<file path="src/rtl/serial_loader_pkg.sv">
// Shared types and sizing helpers for the serial loader.
// Its frames feed the 3-bit storage register.
package serial_loader_pkg;

    typedef enum logic [1:0] {
        IDLE,
        SHIFT,
        PARITY,
        COMMIT
    } state_t;

    function automatic int count_width(input int width);
        return $clog2(width + 1);
    endfunction

    localparam int DEFAULT_WIDTH   = 3;
    localparam int DEFAULT_COUNT_W = count_width(DEFAULT_WIDTH);

endpackage

</file>
<file path="src/rtl/serial_shift.sv">
// MSB-first shift register with load-first and shift enables.
// It also provides a running XOR of the stored bits.
module serial_shift #(
    parameter int WIDTH = 3
) (
    input  logic             clock,
    input  logic             reset,
    input  logic             load_first,
    input  logic             shift_en,
    input  logic             bit_in,
    output logic [WIDTH-1:0] shift_reg,
    output logic [WIDTH-1:0] shift_next,
    output logic             parity
);

    // A frame start discards any partial frame, so load_first wins over shifting.
    assign shift_next = load_first ? WIDTH'(bit_in)
                                   : ((shift_reg << 1) | WIDTH'(bit_in));
    assign parity     = ^shift_reg;

    always_ff @(posedge clock) begin
        if (!reset) begin
            shift_reg <= '0;
        end else if (load_first || shift_en) begin
            shift_reg <= shift_next;
        end
    end

endmodule

</file>
<file path="src/rtl/serial_loader.sv">
// Serial-to-parallel front end: framed MSB-first stream in, one word plus a
// write_enable pulse out per good frame. Frames with bad parity are dropped.
module serial_loader
    import serial_loader_pkg::*;
#(
    parameter int WIDTH     = 3,
    parameter bit PARITY_EN = 1'b1
) (
    input  logic             clock,
    input  logic             reset,
    input  logic             serial_valid,
    input  logic             serial_bit,
    input  logic             frame_start,
    output logic             serial_ready,
    output logic [WIDTH-1:0] data_out,
    output logic             write_enable,
    output logic             parity_error,
    output logic             busy
);

    localparam int             CW         = count_width(WIDTH);
    localparam logic [CW-1:0] LAST_COUNT = CW'(WIDTH - 1);

    state_t           state;
    logic [CW-1:0]    count;
    logic             accept;
    logic             load_first;
    logic             shift_en;
    logic [WIDTH-1:0] shift_reg;
    logic [WIDTH-1:0] shift_next;
    logic             shift_parity;

    assign serial_ready = (state != COMMIT);
    assign busy         = (state != IDLE);
    assign accept       = serial_valid && serial_ready;
    assign load_first   = accept && frame_start;
    assign shift_en     = accept && !frame_start && (state == SHIFT);

    serial_shift #(
        .WIDTH(WIDTH)
    ) u_shift (
        .clock     (clock),
        .reset     (reset),
        .load_first(load_first),
        .shift_en  (shift_en),
        .bit_in    (serial_bit),
        .shift_reg (shift_reg),
        .shift_next(shift_next),
        .parity    (shift_parity)
    );

    // data_out and write_enable are loaded on the edge entering COMMIT, so
    // both are valid for the whole COMMIT cycle.
    always_ff @(posedge clock) begin
        if (!reset) begin
            state        <= IDLE;
            count        <= '0;
            data_out     <= '0;
            write_enable <= 1'b0;
            parity_error <= 1'b0;
        end else begin
            write_enable <= 1'b0;
            if (state == COMMIT) begin
                state <= IDLE;
            end else if (load_first) begin
                parity_error <= 1'b0;
                count        <= CW'(1);
                if (WIDTH != 1) begin
                    state <= SHIFT;
                end else if (PARITY_EN) begin
                    state <= PARITY;
                end else begin
                    state        <= COMMIT;
                    data_out     <= shift_next;
                    write_enable <= 1'b1;
                end
            end else if (accept) begin
                case (state)
                    SHIFT: begin
                        count <= count + CW'(1);
                        if (count == LAST_COUNT) begin
                            if (PARITY_EN) begin
                                state <= PARITY;
                            end else begin
                                state        <= COMMIT;
                                data_out     <= shift_next;
                                write_enable <= 1'b1;
                            end
                        end
                    end
                    PARITY: begin
                        if (shift_parity ^ serial_bit) begin
                            parity_error <= 1'b1;
                            state        <= IDLE;
                        end else begin
                            state        <= COMMIT;
                            data_out     <= shift_reg;
                            write_enable <= 1'b1;
                        end
                    end
                    default: begin
                    end
                endcase
            end
        end
    end

endmodule

</file>
<file path="config.mk">
export PLATFORM = asap7
export DESIGN_NAME = serial_loader
export DESIGN_NICKNAME = d
export VERILOG_FILES = /design/src/rtl/serial_loader_pkg.sv /design/src/rtl/serial_shift.sv /design/src/rtl/serial_loader.sv
export SDC_FILE = /design/constraint.sdc
export NUM_CORES = 1
export LEC_CHECK = 0
export BUFFER_PORTS_ARGS = -buffer_cell BUFx4_ASAP7_75t_R
export CORE_MARGIN = 1
export CORE_UTILIZATION = 35
export CORNER = BC
export CTS_BUF_LIST = BUFx16f_ASAP7_75t_R
export DETAILED_ROUTE_END_ITERATION = 10
export HOLD_SLACK_MARGIN = 3.0
export PLACE_DENSITY_LB_ADDON = 0.2
export SLEW_MARGIN = 20
export SYNTH_ARGS = -nofsm -noshare
export SYNTH_HDL_FRONTEND = slang
export SYNTH_HIERARCHICAL = 1
export SYNTH_MINIMUM_KEEP_SIZE = 0
export SYNTH_SLANG_ARGS = --single-unit
</file>
<file path="constraint.sdc">
# times in ps, capacitances in fF
create_clock -name clock -period 340 [get_ports clock]
set_input_delay 68 -clock clock [delete_from_list [all_inputs] [get_ports clock]]
set_output_delay 68 -clock clock [all_outputs]
set_load 2 [all_outputs]
</file>
* Word level (Yosys, flattened, before mapping)
Index checks and enable logic that the tools add are counted.
** Operators by class
- Muxes and demuxes :: 14
- $mul :: 0
- Divide/modulo/power cells :: 0
- Bitwise logic cells :: 8
- $lt $le $gt $ge :: 0
- Shift-type cells :: 0
- Add/subtract/negate cells :: 1
- Reductions and logical operators :: 22
- Equal/unequal tests :: 7
** Operator list (count)
- 2-bit nonzero test :: 6
- 2-bit 2-to-1 mux :: 5
- 3-bit AND reduction :: 3
- 1-bit 2-to-1 mux :: 7
- 2-bit equality test, second input constant :: 3
- 1-bit inverter :: 6
- 5-bit AND reduction :: 1
- 5-bit OR reduction :: 1
- 1-bit logical AND :: 4
- 2-bit case mux with 2 select lines :: 1
- 4-bit AND reduction :: 1
- 3-bit 2-to-1 mux :: 1
- 3-bit by 1-bit inequality test with 1-bit output, second input constant :: 1
- 3-bit by 1-bit bitwise OR with 3-bit output :: 1
- 3-bit nonzero test :: 1
- 3-bit OR reduction :: 1
- 3-bit XOR reduction :: 1
- 2-bit by 1-bit adder with 2-bit output, second input constant :: 1
- 2-bit by 1-bit equality test with 1-bit output, second input constant :: 1
- 2-bit by 1-bit inequality test with 1-bit output, second input constant :: 1
- 2-bit inequality test, second input constant :: 1
- 2-bit OR reduction :: 1
- 1-bit logical NOT :: 1
- 1-bit logical OR :: 1
- 1-bit bitwise XOR :: 1
** Storage, ports and cells
- Latch bits :: 0
- Memories kept :: 0
- Word-level logic and storage cells :: 59
- Input bits :: 5
- ROM bits :: 0
- Output and inout port bits :: 7
- Register bits :: 12
- Memory bits (writable) :: 0

* Depth between registers and ports, before layout
Gate-level depths: netlist of the first run.
- Depth in word-level cells :: 6
- Mapped depth :: 7
- Depth with buffers taken out :: 6

* Modules after synthesis
The synthesis of the first run kept the hierarchy.
** Modules (own cells, without submodules)
- serial_loader :: instances 1, area an instance 7.086 um^2, sequential area each 2.624 um^2, cells an instance 56
- serial_shift :: instances 1, area an instance 2.508 um^2, sequential area each 0.875 um^2, cells an instance 20

* Least setup slack after synthesis of the first run
No wires, ideal clock.
- Kind :: register to register
- From :: register u_shift.shift_reg[0]
- To :: register data_out[0]
- Setup slack :: 133.9 ps
- Path buffers :: 0
- Arrival :: 190.9 ps
- Stages on the path, launching flop included :: 7
- Clock period less this slack :: 206.1 ps
- Setup time :: 15.2 ps
- Required time :: 324.8 ps
- Cell sequence :: DFFHQNx1 > XNOR2x2 > XNOR2x1 > XOR2x2 > OR5x1 > NAND2x1 > OA211x2
** Between the ends
- Word-level cells in the longest chain between the ends :: 4
** RTL lines
- from (decl) :: line serial_shift.sv:11 : output logic [WIDTH-1:0] shift_reg,
- from (signal assigned) :: line serial_shift.sv:25 : shift_reg <= shift_next;
- 3-bit XOR reduction :: line serial_shift.sv:19 : assign parity = ^shift_reg;
- named net shift_parity :: line serial_loader.sv:31 : logic shift_parity;
- 1-bit bitwise XOR :: line serial_loader.sv:92 : if (shift_parity ^ serial_bit) begin
- 1-bit inverter (no source line)
- 5-bit AND reduction (no source line)
- to (signal assigned) :: line serial_loader.sv:74 : data_out <= shift_next;
- to (signal assigned) :: line serial_loader.sv:86 : data_out <= shift_next;
- to (signal assigned) :: line serial_loader.sv:97 : data_out <= shift_reg;
- to (decl) :: line serial_loader.sv:15 : output logic [WIDTH-1:0] data_out,
The timed path passes the listed nets, and every way through them passes these cells.
A chain may end at the register's enable or synchronous reset.

* Worst setup path in the final report of the first run
- From :: register u_shift.shift_reg[0]
- To :: register data_out[2]
Same word-level chain as after synthesis.

==> metrics, run 1 <==
vias in the first global route 581; reg2reg end data_out[2]; R2R cell count 6; worst slew pin tran 49.1 ps; worst ir drop on vdd 6.75 mV; Static Leakage 8.62 nW; Die ar. 51.4 um^2; worst-path maximum fanout 5; clock sinks 12; Tightest Hold Check Type flip-flop to flip-flop; final number of setup-violating endpoints 0; Post-Syn Area 9.35 um^2; Via density 4.91; port bufs 11; Fillers 141; Crit Path Category flip-flop to flip-flop; status finished, final reports clean; Mean Syn Cell Area 0.128 um^2; later-pin clock latency in the skew report 28 ps; Placed Area 11.2 um^2; post-CTS setup buffer count 0; CP Launch Type flip-flop; slew margin rel. 0.847; first-pass GRT wire length 254 um; post-synth net total 78; ant diodes 0; Int Pwr 0.146 mW; GRT overflow 0; Die Ht 7.17 um; Syn Inst Count 73; Routed WL 145 um; GRT Total Usage 0.0413; clk buf depth 2; MaxCap Viol Count 0; clock-pin slew on the worst setup and hold paths 7 ps; core area 24.9 um^2; Tcrit/Tclk final 0.605; Setup Total Neg Slack 0 ps; Initial DRT Pass Iterations 2; GPL Wtd Cong 0.457; HP Start parity_error; Clock power frac 0.590; Final nets 92; pwr dens 14800 nW/um^2; Post-Route Skew 1.35 ps; Initial Util 0.375; setup slack, reg-to-reg 134 ps; clock buffers created by TritonCTS 3; Arrival @ worst endpoint 223 ps; Layout area overhead 31.0%; sequential share of power 0.317; Comb pwr share 0.093; fin area 12.2 um^2; hold_buf cts 0; fin crit period 206 ps; DR iter-0 viols 15; WL/cell 1.19 um; row count 18; sw power 0.0355 mW; DR vias 599; CP Capture Type flip-flop; hpwl dp 113 um; Final ANT Viol Nets 0; Post-CTS Resized 0; end point of the critical path data_out[2]; fmax 4.86 GHz; Remaining DRCs 0; die width 7.17 um; RSZ-0062 raised after global routing false; RR Startpoint u_shift/shift_reg[0]; Final Hold Fails 0; Required @ worst endpoint 358 ps; Clock H-tree levels 1; CP startpoint u_shift/shift_reg[0]; share of cells above drive strength 1 0.477; # IOs 12; CTS tree done; Yosys warning count 33; Sw Ratio 0.195; fin. max-slew vios 0; Root Buffer BUFx16f; largest net degree at the start of global routing 10
==> layout by cell type, fill, tap and decap left out <==
master and n:
XNOR2x2 3, NOR2x1 3, AND5x1 1, XOR2x2 1, OR5x1 1, DFFHQNx1 12
OA211x2 8, AND4x1 1, INVx2 3, AO21x1 2, OR2x6 1, NAND2x1 6
AND3x1 3, OAI21x1 1, AND2x2 4, XNOR2x1 1, AND2x4 1, NOR2x2 1
OA21x2 3, INVx1 13, AND4x2 2, BUFx4 11, BUFx16f 3, OR3x1 1
==> critical path, cell delays in order (launching register included) <==
cell	delay (ps)
DFFHQNx1	48
XNOR2x2	30
XNOR2x1	18
XOR2x2	23
OR5x1	45
NAND2x1	11
OA211x2	20
==> through the flow <==
step | setup slack, ps | power [mW] | std cells | hold WS [ps] | util
2_1_floorplan | 138 | 0.0718 | 73 | 48.7 | -
6_report | 134 | 0.182 | 122 | 46.7 | 0.491
4_1_cts | 135 | 0.182 | 122 | 46.9 | 0.491
5_1_grt | 129 | 0.186 | 122 | 48.1 | 0.491
3_5_place_dp | 132 | 0.0756 | 118 | 46.4 | 0.450
3_3_place_gp | 135 | 0.0756 | 118 | 46.3 | 0.450
==> cell type report <==
class	instances	area, um^2	share of cell area
Inverter	15	0.685	0.0560
Clock inverter	1	0.0583	0.00476
Sequential cell	12	3.50	0.286
Multi-Input combinational cell	44	4.87	0.398
Tap cell	36	1.05	0.0857
Clock buffer	3	0.962	0.0786
Timing Repair Buffer	11	1.12	0.0917
==> worst min path at each step <==
stage                    to  slack [ps]  depth (start not counted)
2_1_floorplan      count[1]          49                          2
3_3_place_gp   parity_error          46                          2
3_5_place_dp   parity_error          46                          2
4_1_cts        parity_error          47                          2
5_1_grt        parity_error          48                          2
6_report       parity_error          47                          2
==> power by group through the flow <==
stage                     Sequential, mW  Combinational, mW  Clock, mW
after global placement            0.0586             0.0169          0
after floorplan                   0.0585             0.0133          0
after global routing              0.0578             0.0177      0.110
after CTS                         0.0577             0.0170      0.108
final                             0.0577             0.0168      0.107
after detailed placement          0.0587             0.0169          0
==> layer usage <==
| layer | wire, um | vias to the layer above | GRT usage |
|---|---|---|---|
| M1 | - | 263 | - |
| M2 | 65 | 309 | 0.0822 |
| M3 | 63 | 18 | 0.0730 |
| M4 | 5 | 9 | 0.0132 |
| M5 | 11 | 0 | 0.0372 |
| M6 | 0 | 0 | 0 |
| M7 | 0 | - | 0 |
Power figures use the tool's default switching activity.
==> inputs of run 2 (changes only) <==
==> constraint.sdc (replaced) <==
# times in ps, capacitances in fF
create_clock -name clock -period 190 [get_ports clock]
set_input_delay 38 -clock clock [delete_from_list [all_inputs] [get_ports clock]]
set_output_delay 38 -clock clock [all_outputs]
set_load 2 [all_outputs]
==> run 2 against run 1 <==
Clock power is 74% higher. Combinational power rose by 110%. Critical endpoint is now data_out[1]. Sequential share of layout area decreased by 0.66 points. Global-route usage about the same. Total power increased by 78%. Cell area up 2.4%. First-iteration DRC count up 33%. Maximum frequency up 9.9%. Via count increased by 5.3%. Non-clock buffer count increased by 4. Hold slack got worse by 13 ps. Core utilization is 1.2 points higher.
==> metrics, run 2 (same netlist as run 1, synthesis figures left out) <==
Die Ht 7.17 um; crit path max-delay cell type DFFHQNx1; Tightest Hold Check Type primary input to flip-flop; Crit path largest cell delay 39 ps; GRT Total Usage 0.0417; total power 0.324 mW; worst-path maximum fanout 5; die width 7.17 um; Final Non-Filler Cells 125; Crit Path Category flip-flop to flip-flop; fin crit period 187 ps; Cells after DPL 122; GPL Wtd Cong 0.458; share of cells above drive strength 1 0.494; critical path, cell by cell XNOR2x2 -> XNOR2x1 -> XOR2x2 -> OR5x1 -> AND2x2 -> OA21x2; core area 24.9 um^2; clock sinks 12; hold depth 2; later-pin clock latency in the skew report 27 ps; fin. max-slew vios 0; DR iter-0 viols 20; Final nets 96; Root Buffer BUFx16f; vias in the first global route 675; Setup Total Neg Slack 0 ps; slew margin rel. 0.862; CP Capture Type flip-flop; RSZ-0062 raised after global routing true; Final Hold Fails 0; hold_buf cts 0; Remaining DRCs 0; row count 18; Required @ worst endpoint 213 ps; CP Launch Type flip-flop; clk buf depth 2; Static Leakage 8.99 nW; R2R cell count 6; status finished, final reports clean; hpwl dp 117 um; Clock H-tree levels 1; Via density 5.05; critical path depth in cells 6; worst ir drop on vdd 10.1 mV; GRT overflow 0; fmax 5.34 GHz; CTS tree done; WL/cell 1.20 um; # IOs 12; Routed WL 150 um; Final ANT Viol Nets 0; commonest non-fill, non-tap cell in the layout INVx1; Initial Util 0.375; MaxCap Viol Count 0; worst slew pin tran 44.2 ps; Initial DRT Pass Iterations 2; Fillers 137; Post-Route Skew 1.02 ps; Layout area overhead 34.2%; family with the most delay on the worst path XOR/XNOR gates; Die ar. 51.4 um^2; clock-pin slew on the worst setup and hold paths 6 ps; commonest cells after routing, fill and taps aside INVx1 (13), DFFHQNx1 (12), BUFx4 (11), OA211x2 (8), NAND2x1 (6); clock buffers created by TritonCTS 3; DR vias 631; Arrival @ worst endpoint 210 ps; largest net degree at the start of global routing 10; final number of setup-violating endpoints 0; port bufs 11; pwr dens 25900 nW/um^2; Tcrit/Tclk final 0.985; ant diodes 0; Buf/Inv on CP 0; setup slack, reg-to-reg 3 ps; first-pass GRT wire length 266 um
[run 2: layout make-up]
| cell class | instances | area [um^2] | area share |
|---|---|---|---|
| Multi-Input combinational cell | 44 | 4.87 | 0.388 |
| Sequential cell | 12 | 3.50 | 0.279 |
| Timing Repair Buffer | 15 | 1.47 | 0.117 |
| Tap cell | 36 | 1.05 | 0.0837 |
| Clock buffer | 3 | 0.962 | 0.0767 |
| Inverter | 15 | 0.685 | 0.0547 |
[run 2: report_power, final]
part           total, mW  switching [mW]  internal [mW]
clock network      0.186          0.0425          0.144
registers          0.103         0.00300         0.0997
logic             0.0355          0.0152         0.0202
[run 2: through the flow]
| stage | area (um^2) | hold slack [ps] | setup slack [ps] | util |
|---|---|---|---|---|
| final | 12.5 | 33.4 | 2.79 | 0.503 |
| after global placement | 11.6 | 46.3 | -2.00 | 0.464 |
| after global routing | 12.5 | 33.5 | -2.98 | 0.503 |
| after detailed placement | 11.6 | 46.2 | -3.96 | 0.464 |
| after CTS | 12.5 | 32.8 | 1.90 | 0.503 |
| after floorplan | 9.35 | 38.2 | -10.1 | - |
[run 2: routing by layer]
layer	GRT usage	wire length (um)
M7	0	0
M6	0	0
M5	0.0330	8
M4	0.00910	4
M3	0.0774	70
M2	0.0865	65
[run 2: final timing paths]
path	endpoint	from
hold / removal	write_enable	serial_valid
hold reg to reg	parity_error	parity_error
setup / recovery	data_out[1]	u_shift/shift_reg[2]
setup reg to reg	data_out[1]	u_shift/shift_reg[2]
[run 2: repair_timing]
item / CTS / global route
hold endpoints to repair: 0 / 0
pin swaps: 1 / 0
resized for setup: 0 / 0
endpoints found under the setup margin: 3 / 3
setup buffers: 0 / 0
cloned: 0 / 0
[run 2: worst reg2reg max path, stage delays in order (launching register included)]
cell,delay [ps]
DFFHQNx1,39
XNOR2x2,29
XNOR2x1,17
XOR2x2,22
OR5x1,38
AND2x2,22
OA21x2,16
==> inputs of run 3 (changes only) <==
--- a/config.mk
+++ b/config.mk
@@ -6,6 +6,8 @@
 export NUM_CORES = 1
 export LEC_CHECK = 0
 export BUFFER_PORTS_ARGS = -buffer_cell BUFx4_ASAP7_75t_R
+export CELL_PAD_IN_SITES_DETAIL_PLACEMENT = 1
+export CELL_PAD_IN_SITES_GLOBAL_PLACEMENT = 1
 export CORE_MARGIN = 1
 export CORE_UTILIZATION = 35
 export CORNER = BC
==> run 3 against run 2 <==
Via count increased by 5.2%. First-iteration DRC count shrank 70%. Combinational power up 5%. Critical path type unchanged. Clock-buffer cell count did not move. Clock power barely moved. Critical endpoint is now data_out[2]. Core utilization is 0.35 points higher.
==> metrics, run 3 (same netlist as run 1, synthesis figures left out) <==
worst slew pin tran 46.0 ps; Final ANT Viol Nets 0; Via density 5.27; top sig layer M5; pwr dens 25800 nW/um^2; Cells after DPL 123; MaxCap Viol Count 0; Static Leakage 9.09 nW; fin crit period 186 ps; ant diodes 0; clock buffers created by TritonCTS 3; clk buf depth 2; commonest cells after routing, fill and taps aside INVx1 (13), DFFHQNx1 (12), BUFx4 (11), OA211x2 (8), NAND2x1 (6); Routed M3 length 72 um; CP Capture Type flip-flop; Remaining DRCs 0; Post-Route Skew 1.22 ps; Fillers 179; final number of setup-violating endpoints 0; first-pass GRT wire length 289 um; Root Buffer BUFx16f; DR vias 664; fmax 5.37 GHz; WL/cell 1.29 um; Final Hold Slack 32.9 ps; area of the multi-input gates 4.87 um^2; row count 18; GPL Wtd Cong 0.459; Crit Path Category flip-flop to flip-flop; Routed WL 162 um; Initial DRT Pass Iterations 2; slew margin rel. 0.856; Tightest Hold Check Type primary input to flip-flop; Arrival @ worst endpoint 204 ps; Clock H-tree levels 1; DR iter-0 viols 6; die width 7.17 um; GRT Total Usage 0.0471; Initial Util 0.375; GRT overflow 0; share of cells above drive strength 1 0.500; end point of the critical path data_out[2]; status finished, final reports clean; largest net degree at the start of global routing 10; CTS tree done; CP Launch Type flip-flop; later-pin clock latency in the skew report 28 ps; RR Startpoint u_shift/shift_reg[2]; wire length on M2 74 um; commonest non-fill, non-tap cell in the layout INVx1; hpwl dp 129 um; core area 24.9 um^2; R2R cell count 6; Tcrit/Tclk final 0.980; worst-path maximum fanout 5; Required @ worst endpoint 208 ps; Layout area overhead 35.1%; RSZ-0062 raised after global routing true; port bufs 11; fin. max-slew vios 0; WL M4 9 um; Setup Total Neg Slack 0 ps; # IOs 12; Final Hold Fails 0; vias in the first global route 665; Storage cell area 3.50 um^2; Final nets 97; Die ar. 51.4 um^2; reg2reg end data_out[2]; Final Non-Filler Cells 126; clock sinks 12; clock-pin slew on the worst setup and hold paths 6 ps; worst ir drop on vdd 10.6 mV; Post-CTS Resized 0; Die Ht 7.17 um; setup slack, reg-to-reg 4 ps; CP startpoint u_shift/shift_reg[2]
## run 3: metal layers
layer,vias to the layer above,GRT usage
M1,273,-
M2,363,0.0993
M3,19,0.0862
M4,9,0.0215
M5,0,0.0254
M6,0,0
M7,-,0
## run 3: what timing repair did
item / CTS / global route
gates cloned: 0 / 0
pin swaps: 1 / 1
setup endpoints to repair: 3 / 3
hold buffers: 0 / 0
setup buffers: 0 / 0
## run 3: power breakdown
group	switching, mW	internal [mW]
clock	0.0436	0.144
combinational	0.0163	0.0209
sequential	0.00219	0.0997
total	0.0621	0.264
## run 3: worst min-delay path by stage
stage,from,to,slack [ps],depth (start not counted)
finish,serial_valid,write_enable,33,2
global route,serial_valid,write_enable,33,2
CTS,serial_valid,write_enable,33,2
detailed placement,parity_error,parity_error,46,2
global placement,parity_error,parity_error,46,2
floorplan,reset,count[0],38,1
## run 3: layout make-up
class / count / area share
multi-input cells: 44 / 0.386
flip-flops and latches: 12 / 0.277
repair buffers: 16 / 0.124
well taps: 36 / 0.0831
clock buffers: 3 / 0.0762
inverters: 15 / 0.0543
## run 3: worst max-delay path, cell delays in order (launching register included)
cell,delay [ps]
DFFHQNx1,39
XNOR2x2,29
XNOR2x1,17
XOR2x2,21
OR5x1,38
NAND2x1,11
OA211x2,20
## run 3: per-stage QoR
step / cell area, um^2 / worst slack (ps) / total power [mW] / util
floorplan: 9.35 / -10.1 / 0.128 / -
global placement: 11.7 / -1.18 / 0.140 / 0.468
detailed placement: 11.7 / -4.51 / 0.141 / 0.468
CTS: 12.6 / 3.08 / 0.328 / 0.506
global route: 12.6 / -1.82 / 0.334 / 0.506
finish: 12.6 / 3.85 / 0.326 / 0.506
